$ cat src/rtl/key_scan.sv
// key_scan: 4x4 key matrix scanner with row drive, column debounce, one-clock strobe and held level.
// Define KEY_REPEAT_EN to add auto-repeat strobes while a key stays held.
module key_scan #(
    parameter int CLK_Freq     = 100000000,
    parameter int SCAN_Freq    = 1000,
    parameter int DB_TICKS     = 10,
    parameter int REPEAT_DELAY = 500,
    parameter int REPEAT_RATE  = 100
) (
    input  logic       CP_100MHz,
    input  logic       nCLR,
    input  logic [3:0] COL,
    output logic [3:0] ROW,
    output logic [3:0] KEY,
    output logic       KEY_VALID,
    output logic       KEY_DOWN
);
    localparam int DIV = CLK_Freq / SCAN_Freq;
    localparam int DW  = $clog2(DIV);
    localparam logic [1:0] SCAN = 2'd0, DEBOUNCE = 2'd1, HELD = 2'd2;

    if (DIV < 4 || DB_TICKS < 1 || DB_TICKS > 255 || REPEAT_DELAY < 1 || REPEAT_RATE < 1) begin : g_bad_params
        $error("key_scan: parameter out of range");
    end

    logic [DW-1:0] div;
    logic          tick;
    logic [3:0]    col_m, col_s;
    logic [1:0]    state, r, c, c_new, key_c;
    logic [7:0]    dbcnt, relcnt;
    logic          pressed, col_hit, accept, release_done, rpt_fire;

    assign tick         = div == DW'(DIV - 1);
    assign ROW          = ~(4'b0001 << r);
    assign pressed      = ~&col_s;
    assign c_new        = ~col_s[0] ? 2'd0 : ~col_s[1] ? 2'd1 : ~col_s[2] ? 2'd2 : 2'd3;
    assign col_hit      = ~col_s[c];
    assign key_c        = state == SCAN ? c_new : c;
    // The detection tick already counts as the first match, so DB_TICKS=1 accepts straight from SCAN.
    assign accept       = tick && ((state == SCAN && pressed && DB_TICKS == 1) ||
                                   (state == DEBOUNCE && col_hit && dbcnt + 8'd1 == 8'(DB_TICKS)));
    assign release_done = !col_hit && relcnt + 8'd1 == 8'(DB_TICKS);

`ifdef KEY_REPEAT_EN
    logic [15:0] rptcnt;
    logic        rpt_first;

    assign rpt_fire = tick && state == HELD && col_hit &&
                      rptcnt + 16'd1 == (rpt_first ? 16'(REPEAT_DELAY) : 16'(REPEAT_RATE));

    always_ff @(posedge CP_100MHz or negedge nCLR) begin
        if (!nCLR) begin
            rptcnt    <= '0;
            rpt_first <= 1'b1;
        end else if (tick) begin
            if (state != HELD || !col_hit) begin
                rptcnt    <= '0;
                rpt_first <= 1'b1;
            end else if (rpt_fire) begin
                rptcnt    <= '0;
                rpt_first <= 1'b0;
            end else
                rptcnt <= rptcnt + 16'd1;
        end
    end
`else
    assign rpt_fire = 1'b0;
`endif

    always_ff @(posedge CP_100MHz or negedge nCLR) begin
        if (!nCLR) begin
            div       <= '0;
            col_m     <= 4'hF;
            col_s     <= 4'hF;
            state     <= SCAN;
            r         <= '0;
            c         <= '0;
            dbcnt     <= '0;
            relcnt    <= '0;
            KEY       <= '0;
            KEY_VALID <= 1'b0;
            KEY_DOWN  <= 1'b0;
        end else begin
            col_m     <= COL;
            col_s     <= col_m;
            div       <= tick ? '0 : div + 1'b1;
            KEY_VALID <= accept || rpt_fire;
            if (tick) begin
                if (state == SCAN) begin
                    if (pressed) begin
                        c     <= c_new;
                        dbcnt <= 8'd1;
                        state <= DEBOUNCE;
                    end else
                        r <= r + 2'd1;
                end else if (state == DEBOUNCE) begin
                    if (col_hit)
                        dbcnt <= dbcnt + 8'd1;
                    else begin
                        state <= SCAN;
                        r     <= r + 2'd1;
                    end
                end else if (release_done) begin
                    relcnt   <= '0;
                    KEY_DOWN <= 1'b0;
                    r        <= r + 2'd1;
                    state    <= SCAN;
                end else
                    relcnt <= col_hit ? '0 : relcnt + 8'd1;
                if (accept) begin
                    KEY      <= {r, key_c};
                    KEY_DOWN <= 1'b1;
                    relcnt   <= '0;
                    state    <= HELD;
                end
            end
        end
    end
endmodule

$ cat config.mk
export PLATFORM = asap7
export DESIGN_NAME = key_scan
export DESIGN_NICKNAME = d
export VERILOG_FILES = /design/src/rtl/key_scan.sv
export SDC_FILE = /design/constraint.sdc
export NUM_CORES = 1
export LEC_CHECK = 0
export CELL_PAD_IN_SITES_DETAIL_PLACEMENT = 1
export CELL_PAD_IN_SITES_GLOBAL_PLACEMENT = 1
export CORE_UTILIZATION = 30
export CORNER = WC
export CTS_CLUSTER_SIZE = 10
export DETAILED_ROUTE_END_ITERATION = 8
export DONT_BUFFER_PORTS = 1
export GPL_TIMING_DRIVEN = 0
export PLACE_DENSITY_LB_ADDON = 0.1
export SETUP_SLACK_MARGIN = 5.0
export SLEW_MARGIN = 20
export SYNTH_ARGS = -nofsm -noshare
export SYNTH_HDL_FRONTEND = slang
export SYNTH_SLANG_ARGS = --single-unit
export TNS_END_PERCENT = 5
$ cat constraint.sdc
# times in ps, capacitances in fF
create_clock -name CP_100MHz -period 680 [get_ports CP_100MHz]
set_input_delay 68 -clock CP_100MHz [delete_from_list [all_inputs] [get_ports CP_100MHz]]
set_output_delay 68 -clock CP_100MHz [all_outputs]
set_load 3 [all_outputs]
==> out/qor.csv, run 1 <==
stage,metric,value,unit
clock_network,numCtsBuffers,5,
timing,whs,9.29,ps
routing,ant_nets,0,
yosys,ys_ff_latch,53,
yosys,synthFlopType,DFFASRHQNx1,
yosys,syn_inst,282,
timing,slew_headroom,64.1,%
floorplan,die_w,13.7,microns
critical_path,crit_path_end_kind,flip-flop,
timing,fin_crit_sh,87.4,%
power_and_ir_drop,p_leak,493,nW
grt,grt_max_degree,54,
critical_path,start_kind,flip-flop,
critical_path,critPathArrivalTime,659,ps
cells_and_area,multi_input_area,18.1,sq um
timing,fin_setup_tns,0,ps
timing,grt_setup_unrepaired,no,
routing,dr.pass1.iters,2,
place,dpl.hpwl,555,microns
floorplan,rows,42,
power_and_ir_drop,peakVddDrop,851,uV
place,port_buffers,0,
cells_and_area,seqCellArea,20.1,sq um
cells_and_area,num-fill-cells,792,
timing,hold_viol,0,
clock_network,cts_sinks,53,
yosys,syn_area,40.9,sq um
timing,finalClockSkew,6.03,ps
routing,wl_per_cell,1.79,microns
run,maxCapViolCount,0,
critical_path,worstPathCellList,OR5x1 -> BUFx3 -> OR4x1 -> OR3x1 -> BUFx2 -> OR3x1 -> NAND2x1 -> OA21x2,
yosys,syn_area_per_cell,0.145,sq um
critical_path,path_max_fanout,10,
clock_network,cts_buffer_depth,2,
routing,drtIter0Drc,41,
min_path,hold_path_class,in2async,
clock_network,cts_tree,done,
routing,drc,0,
yosys,yosysWarnings,1,
yosys,synth_cell_type_count,29,
clock_network,cts_setup_buffers,0,
critical_path,r2r-start,div[0],
yosys,seq_area_frac_synth,49.2,%
timing,setup_viol,0,
floorplan,io_pins,16,
routing,vias,2743,
cells_and_area,layout_common_cells,"DFFASRHQNx1 (53), TIEHIx1 (53), INVx1 (43)",
clock_network,h-tree-depth,2,
critical_path,cp.required,745,ps
clock_network,clock_latency,87,ps
outcome,status,finished clean,
floorplan,die_h,13.7,microns
place,place_area,45.6,sq um
floorplan,fp.dieArea,187,sq um
grt,grt_pass1_vias,2646,
cells_and_area,layout-drive-gt1-share,22.8,%
cells_and_area,area_growth,16.4,%
timing,max_clock_freq,1.68,GHz
cells_and_area,n_antenna_cell,0,
timing,min_period,594,ps
cells_and_area,finalCoreUtilization,36.1,%
cells_and_area,final_nets,361,
floorplan,initial_utilization,31.0,%
critical_path,cp_slowest_cell,DFFASRHQNx1,
floorplan,core_area,132,sq um
cells_and_area,finalInstanceArea,47.6,sq um
grt,grtUsageTotal,5.56,%
timing,slew_violations,0,
routing,via_per_inst,6.23,
timing,worstMarginPinSlew,115,ps
power_and_ir_drop,power-per-cell-area,1890,nW/um^2
critical_path,slowest_delay,124,ps
routing,routed_wl,786,microns
clock_network,clk_pin_slew_worst_paths,44,ps
critical_path,cpMostUsedCell,OR3x1,
power_and_ir_drop,finalPower,89.7,uW
place,place.gp.congestion,0.517,
grt,grt_pass1_wl,1.30,mm
clock_network,holdBufCountCts,14,
grt,grt-ovfl-total,0,
critical_path,setup.worst_path.start,div[0],
critical_path,path_class,reg2reg,
clock_network,cts-root-buf,BUFx4,
yosys,async_reset_ff_share,100,%
==> flip-flops by register name, indices dropped and copies added, names as in the netlist <==
name       flops
div           17
relcnt         8
c              2
KEY_VALID      1
KEY            4
col_m          4
KEY_DOWN       1
col_s          4
dbcnt          8
r              2
state          2
==> per-stage QoR <==
stage	worst slack, ps	cells
floorplan	135	334
global placement	81.6	418
detailed placement	81.1	418
global route	62.2	440
CTS	78.8	440
finish	85.8	440
==> worst paths after layout <==
kind	endpoint	slack, ps	depth (start not counted)
max	c[0]	86	8
min	div[2]	9	2
max reg2reg	c[0]	86	8
min reg2reg	col_s[0]	67	1
max in group asynchronous	col_s[2]	601	2
min in group CP_100MHz	col_m[2]	27	3
==> where the power goes <==
| part | internal (mW) | switching [mW] | leakage (nW) |
|---|---|---|---|
| combinational | 0.00168 | 0.00422 | 374 |
| clock | 0.0163 | 0.0235 | 14.6 |
| sequential | 0.0432 | 0.000384 | 105 |
| total | 0.0612 | 0.0281 | 493 |
==> cells by family (layout without fill, tap and decap cells) <==
logic type,after synthesis,after routing,synth area share (%)
other,1,53,0.107
buffers and inverters,52,74,6.42
and+or+nand+nor,107,107,24.3
xor gates and xnor gates,12,12,4.71
DFF,53,53,49.2
AOI/OAI and AO/OA,57,57,15.3
==> cell type report <==
| cell class | instances | share of cell area, % |
|---|---|---|
| sequential | 53 | 42.2 |
| tap | 84 | 5.15 |
| clock buffer | 6 | 1.50 |
| tie | 53 | 4.87 |
| timing repair buffer | 14 | 2.36 |
| buffer | 9 | 1.56 |
| inverter | 43 | 3.95 |
| multi-input combinational | 176 | 38.1 |
| clock inverter | 2 | 0.306 |
==> critical path: cells and delay by family, from the launching register on <==
family                 cells  cell delay (ps)
AND/OR/NAND/NOR            5              307
flip-flops                 1              124
buffers and inverters      2              103
AO/OA/AOI/OAI              1               35
==> cell usage after synthesis (5+ instances only) <==
master / count / area [sq um]
AND2x2: 11 / 0.962
AND3x1: 12 / 1.05
AND4x1: 12 / 1.22
AO21x1: 15 / 1.31
AO32x1: 5 / 0.583
BUFx2: 7 / 0.510
DFFASRHQNx1: 53 / 20.1
INVx1: 43 / 1.88
NAND2x1: 20 / 1.75
NOR2x1: 9 / 0.787
OA211x2: 6 / 0.700
OA21x2: 12 / 1.22
OAI21x1: 13 / 1.52
OR2x2: 8 / 0.700
OR3x1: 19 / 1.66
OR4x1: 9 / 0.919
XNOR2x2: 9 / 1.44
==> routing by layer <==
layer	part of all wire [%]	vias to the layer above	GRT usage, %	wire, microns
M2	45	1626	13.1	355
M3	48	53	10.8	380
M7	0	-	0	0
M4	4.8	12	2.05	38
M6	0	0	0	0
M5	1.5	0	1.18	12
M1	-	1052	-	-
Note: power is estimated with default switching activity, not from simulation.
==> inputs of run 2 (changes only) <==
- RECOVER_POWER: not set -> 50
==> run 2 against run 1 <==
Compared with the run above: the run now ends with slew limit unresolved; non-clock buffer count unchanged; power down 0.16%; sequential share of layout area up 0.091 points; clock power about the same; via count unchanged; first-iteration DRC count unchanged; hold slack better by 18 ps; final cell count unchanged; combinational power down 2%; largest power group unchanged.
==> out/qor.csv, run 2 (synthesis results as in run 1) <==
stage,metric,value,unit
grt,grt-ovfl-total,0,
clock_network,cts_setup_buffers,0,
clock_network,numCtsBuffers,5,
timing,finalClockSkew,6.03,ps
floorplan,die_w,13.7,microns
cells_and_area,final_cells,440,
timing,setup_viol,0,
floorplan,rows,42,
place,place_inst,418,
place,dpl.hpwl,555,microns
timing,worstMarginPinSlew,380,ps
cells_and_area,finalInstanceArea,47.5,sq um
floorplan,fp.dieArea,187,sq um
cells_and_area,largest_reg_flops,17,
critical_path,cp_slowest_cell,DFFASRHQNx1,
clock_network,h-tree-depth,2,
clock_network,cts_tree,done,
power_and_ir_drop,power_switching,28.1,uW
floorplan,io_pins,16,
critical_path,start_kind,flip-flop,
power_and_ir_drop,p_seq_share,48.8,%
clock_network,clk_pin_slew_worst_paths,44,ps
routing,routed_wl,786,microns
place,place_area,45.6,sq um
timing,max_clock_freq,1.68,GHz
place,place_ws,81.1,ps
power_and_ir_drop,pwr-share-clk,44.4,%
grt,grtUsageTotal,5.56,%
grt,grt_max_degree,54,
critical_path,critPathArrivalTime,660,ps
timing,grt_setup_unrepaired,no,
critical_path,path_class,reg2reg,
critical_path,cpMostUsedCell,OR3x1,
floorplan,die_h,13.7,microns
routing,drc,0,
cells_and_area,final_nets,361,
grt,grt_pass1_vias,2646,
routing,via_per_inst,6.23,
outcome,status,finished with violations,
power_and_ir_drop,power-per-cell-area,1890,nW/um^2
timing,slew_violations,54,
routing,highest_layer,M5,
floorplan,initial_utilization,31.0,%
power_and_ir_drop,swShare,31.3,%
clock_network,cts_sinks,53,
timing,fin_setup_tns,0,ps
critical_path,cp.buffers_inverters,2,
cells_and_area,top_register,div,
timing,slew_headroom,-18.8,%
cells_and_area,multi_input_area,18.1,sq um
clock_network,cts-root-buf,BUFx4,
outcome,violations,slew limit,
timing,whs,27.0,ps
routing,wl_per_cell,1.79,microns
place,place.gp.congestion,0.517,
min_path,hold_path_class,in2reg,
critical_path,slowest_delay,125,ps
floorplan,core_area,132,sq um
critical_path,cp.required,745,ps
timing,hold_viol,0,
critical_path,path_max_fanout,10,
critical_path,cp_top_family,simple AND/OR/NAND/NOR gates,
power_and_ir_drop,peakVddDrop,851,uV
power_and_ir_drop,p_int,61.1,uW
routing,vias,2743,
routing,drtIter0Drc,41,
clock_network,clock_latency,87,ps
run,maxCapViolCount,0,
critical_path,crit_path_end_kind,flip-flop,
power_and_ir_drop,p_comb_share,6.8,%
cells_and_area,top_regs,"div (17), dbcnt (8), relcnt (8)",
clock_network,cts_buffer_depth,2,
routing,wl_m4,38,microns
cells_and_area,area_growth,16.2,%
routing,m3_length,380,microns
routing,drt-m2-wl,355,microns
cells_and_area,finalCoreUtilization,36.1,%
timing,min_period,595,ps
cells_and_area,layout-drive-gt1-share,22.8,%
power_and_ir_drop,p_leak,491,nW
routing,dr.pass1.iters,2,
timing,fin_crit_sh,87.5,%
routing,ant_nets,0,
power_and_ir_drop,finalPower,89.6,uW
place,port_buffers,0,
cells_and_area,layout_common_cells,"DFFASRHQNx1 (53), TIEHIx1 (53), INVx1 (43)",
cells_and_area,num-fill-cells,794,
cells_and_area,seqCellArea,20.1,sq um
grt,grt_pass1_wl,1.30,mm
cells_and_area,n_antenna_cell,0,
critical_path,worstPathCellList,OR5x1 -> BUFx3 -> OR4x1 -> OR3x1 -> BUFx2 -> OR3x1 -> NAND2x1 -> OA21x2,
timing,setup_ws,85.3,ps
-- run 2: metal layers --
layer  up-vias  global-route usage, %
M5           0                   1.18
M2        1626                   13.1
M3          53                   10.8
M4          12                   2.05
M7           -                      0
M6           0                      0
M1        1052                      -
-- run 2: final timing paths --
path / from / to / slack (ps) / cells after the start
hold reg to reg: col_m[0] / col_s[0] / 67 / 1
setup reg to reg: div[0] / c[0] / 85 / 8
max in group asynchronous: nCLR / col_s[2] / 449 / 2
setup / recovery: div[0] / c[0] / 85 / 8
min in group asynchronous: nCLR / div[2] / 83 / 2
hold / removal: COL[2] / col_m[2] / 27 / 3
-- run 2: power groups by stage --
| stage | logic, mW | clock network (mW) | registers (mW) |
|---|---|---|---|
| global route | 0.00667 | 0.0436 | 0.0437 |
| floorplan | 0.00334 | 0 | 0.0451 |
| detailed placement | 0.00356 | 0 | 0.0452 |
| finish | 0.00612 | 0.0398 | 0.0437 |
| global placement | 0.00356 | 0 | 0.0452 |
| CTS | 0.00628 | 0.0418 | 0.0437 |
-- run 2: worst reg2reg max path: stages, from the launching register on --
cell and delay (ps):
DFFASRHQNx1 125, OR5x1 83, BUFx3 46, OR4x1 66, OR3x1 63, BUFx2 57, OR3x1 73, NAND2x1 25
OA21x2 35
-- run 2: area by class of cell --
| cell class | count | area share (%) |
|---|---|---|
| sequential | 53 | 42.3 |
| multi-input combinational | 176 | 38.1 |
| clock inverter | 2 | 0.307 |
| buffer | 9 | 1.57 |
| inverter | 43 | 3.96 |
| tie | 53 | 4.88 |
| clock buffer | 6 | 1.50 |
| tap | 84 | 5.16 |
| timing repair buffer | 14 | 2.15 |
-- run 2: repair_timing --
action                                  4_1_cts  5_1_grt
hold buffers                                 14        0
endpoints found under the setup margin        0        0
hold endpoints to repair                     57        0
==> inputs of run 3 (changes only) <==
- CORE_ASPECT_RATIO: not set -> 0.5
- REMOVE_ABC_BUFFERS: not set -> 1
==> run 3 against run 2 <==
Compared with the run above: the run still ends with slew limit unresolved; clock skew up 0.74 ps; fmax down 3.1%; combinational power down 0.7%; first-iteration DRC count is 7.3% higher; routed wire length increased by 0.25%; die area rose by 1.5%; non-clock buffer count decreased by 6; global-route usage down 0.23 points; largest power group unchanged; sequential cell count unchanged; core utilization decreased by 1.1 points; sequential share of layout area increased by 0.78 points.
==> out/qor.csv, run 3 (synthesis results as in run 1) <==
stage,metric,value,unit
outcome,status,finished with violations,
outcome,violations,slew limit,
grt,grt_pass1_vias,2727,
timing,fin_crit_sh,90.3,%
routing,ant_nets,0,
timing,max_clock_freq,1.63,GHz
routing,vias,2707,
critical_path,critPathArrivalTime,676,ps
timing,grt_setup_unrepaired,no,
timing,finalClockSkew,6.78,ps
clock_network,clk_pin_slew_worst_paths,48,ps
run,maxCapViolCount,0,
timing,hold_viol,0,
clock_network,cts-root-buf,BUFx4,
critical_path,crit_path_end_kind,flip-flop,
timing,worstMarginPinSlew,383,ps
floorplan,initial_utilization,30.6,%
floorplan,core_area,133,sq um
cells_and_area,num-fill-cells,771,
grt,grt_pass1_wl,1.28,mm
routing,wl_per_cell,1.92,microns
timing,slew_headroom,-19.6,%
power_and_ir_drop,peakVddDrop,597,uV
place,place.gp.congestion,0.511,
critical_path,cp.required,742,ps
grt,grtUsageTotal,5.33,%
critical_path,path_class,reg2reg,
routing,drc,0,
timing,setup_viol,0,
clock_network,clock_latency,89,ps
critical_path,reg2reg_depth,6,
routing,routed_wl,788,microns
timing,fin_setup_tns,0,ps
routing,via_per_inst,6.60,
floorplan,die_w,18.5,microns
place,port_buffers,0,
clock_network,h-tree-depth,2,
timing,slew_violations,54,
critical_path,r2r_slack,66,ps
cells_and_area,n_antenna_cell,0,
critical_path,critical_path.endpoint,relcnt[1],
cells_and_area,top_regs,"div (17), dbcnt (8), relcnt (8)",
cells_and_area,largest_reg_flops,17,
cells_and_area,layout_common_cells,"DFFASRHQNx1 (53), TIEHIx1 (53), INVx1 (43)",
cells_and_area,final_nets,355,
critical_path,setup.worst_path.start,div[0],
power_and_ir_drop,power-per-cell-area,1900,nW/um^2
clock_network,cts_sinks,53,
critical_path,r2r-end,relcnt[1],
floorplan,rows,30,
timing,min_period,614,ps
floorplan,die_h,10.3,microns
clock_network,cts_tree,done,
cells_and_area,finalCoreUtilization,34.9,%
routing,dr.pass1.iters,3,
grt,grt_max_degree,54,
critical_path,r2r-start,div[0],
cells_and_area,layout-drive-gt1-share,21.4,%
floorplan,fp.dieArea,190,sq um
clock_network,numCtsBuffers,5,
cells_and_area,top_register,div,
timing,whs,25.4,ps
cells_and_area,area_growth,14.1,%
min_path,hold_path_class,in2reg,
power_and_ir_drop,p_leak,483,nW
clock_network,cts_buffer_depth,2,
critical_path,start_kind,flip-flop,
floorplan,io_pins,16,
routing,drtIter0Drc,44,
critical_path,path_max_fanout,13,
grt,grt-ovfl-total,0,
place,dpl.hpwl,550,microns
run 3: worst min path at each step:
stage | slack, ps | start | cells past startpoint | endpoint
2_1_floorplan | 25 | nCLR | 0 | col_m[0]
3_3_place_gp | 38 | nCLR | 0 | col_s[3]
3_5_place_dp | 39 | nCLR | 0 | col_s[2]
4_1_cts | 10 | nCLR | 2 | relcnt[0]
5_1_grt | 19 | COL[3] | 3 | col_m[3]
6_report | 25 | COL[1] | 3 | col_m[1]
run 3: layout make-up:
cell class	count	area [sq um]	share of cell area, %
Tie cell	53	2.32	4.97
Clock inverter	3	0.525	1.13
Sequential cell	53	20.1	43.1
Multi-Input combinational cell	176	18.1	38.8
Clock buffer	5	0.510	1.09
Tap cell	60	1.75	3.75
Inverter	43	1.88	4.04
Timing Repair Buffer	17	1.43	3.07
run 3: stage by stage:
| step | setup WS [ps] | cell area [sq um] | power, mW | cells |
|---|---|---|---|---|
| floorplan | 76.0 | 42.4 | 0.0484 | 325 |
| global placement | 3.64 | 44.1 | 0.0486 | 385 |
| detailed placement | 75.8 | 44.6 | 0.0486 | 388 |
| CTS | 66.8 | 46.7 | 0.0902 | 410 |
| global route | 42.8 | 46.6 | 0.0931 | 410 |
| finish | 66.3 | 46.6 | 0.0887 | 410 |
run 3: metal layers:
metal / up-vias / GRT usage [%] / wire [microns]
M1: 1040 / - / -
M2: 1589 / 11.9 / 338
M4: 18 / 1.37 / 30
M6: 0 / 0 / 0
M5: 0 / 1.27 / 18
M7: - / 0 / 0
M3: 60 / 11.2 / 400
run 3: report_power, final:
part	internal, mW	switching (mW)
clock	0.0129	0.0260
sequential	0.0432	0.000399
combinational	0.00148	0.00424
run 3: what timing repair did:
action                    CTS  global route
hold endpoints to repair   57             0
hold buffers               14             0
setup buffers               0             0
run 3: worst max-delay path: stages, from the launching register on:
cell and delay (ps):
DFFASRHQNx1 125, OR5x1 125, OR4x1 76, OR3x1 100, OR2x2 74, NAND2x2 44
AO21x1 36
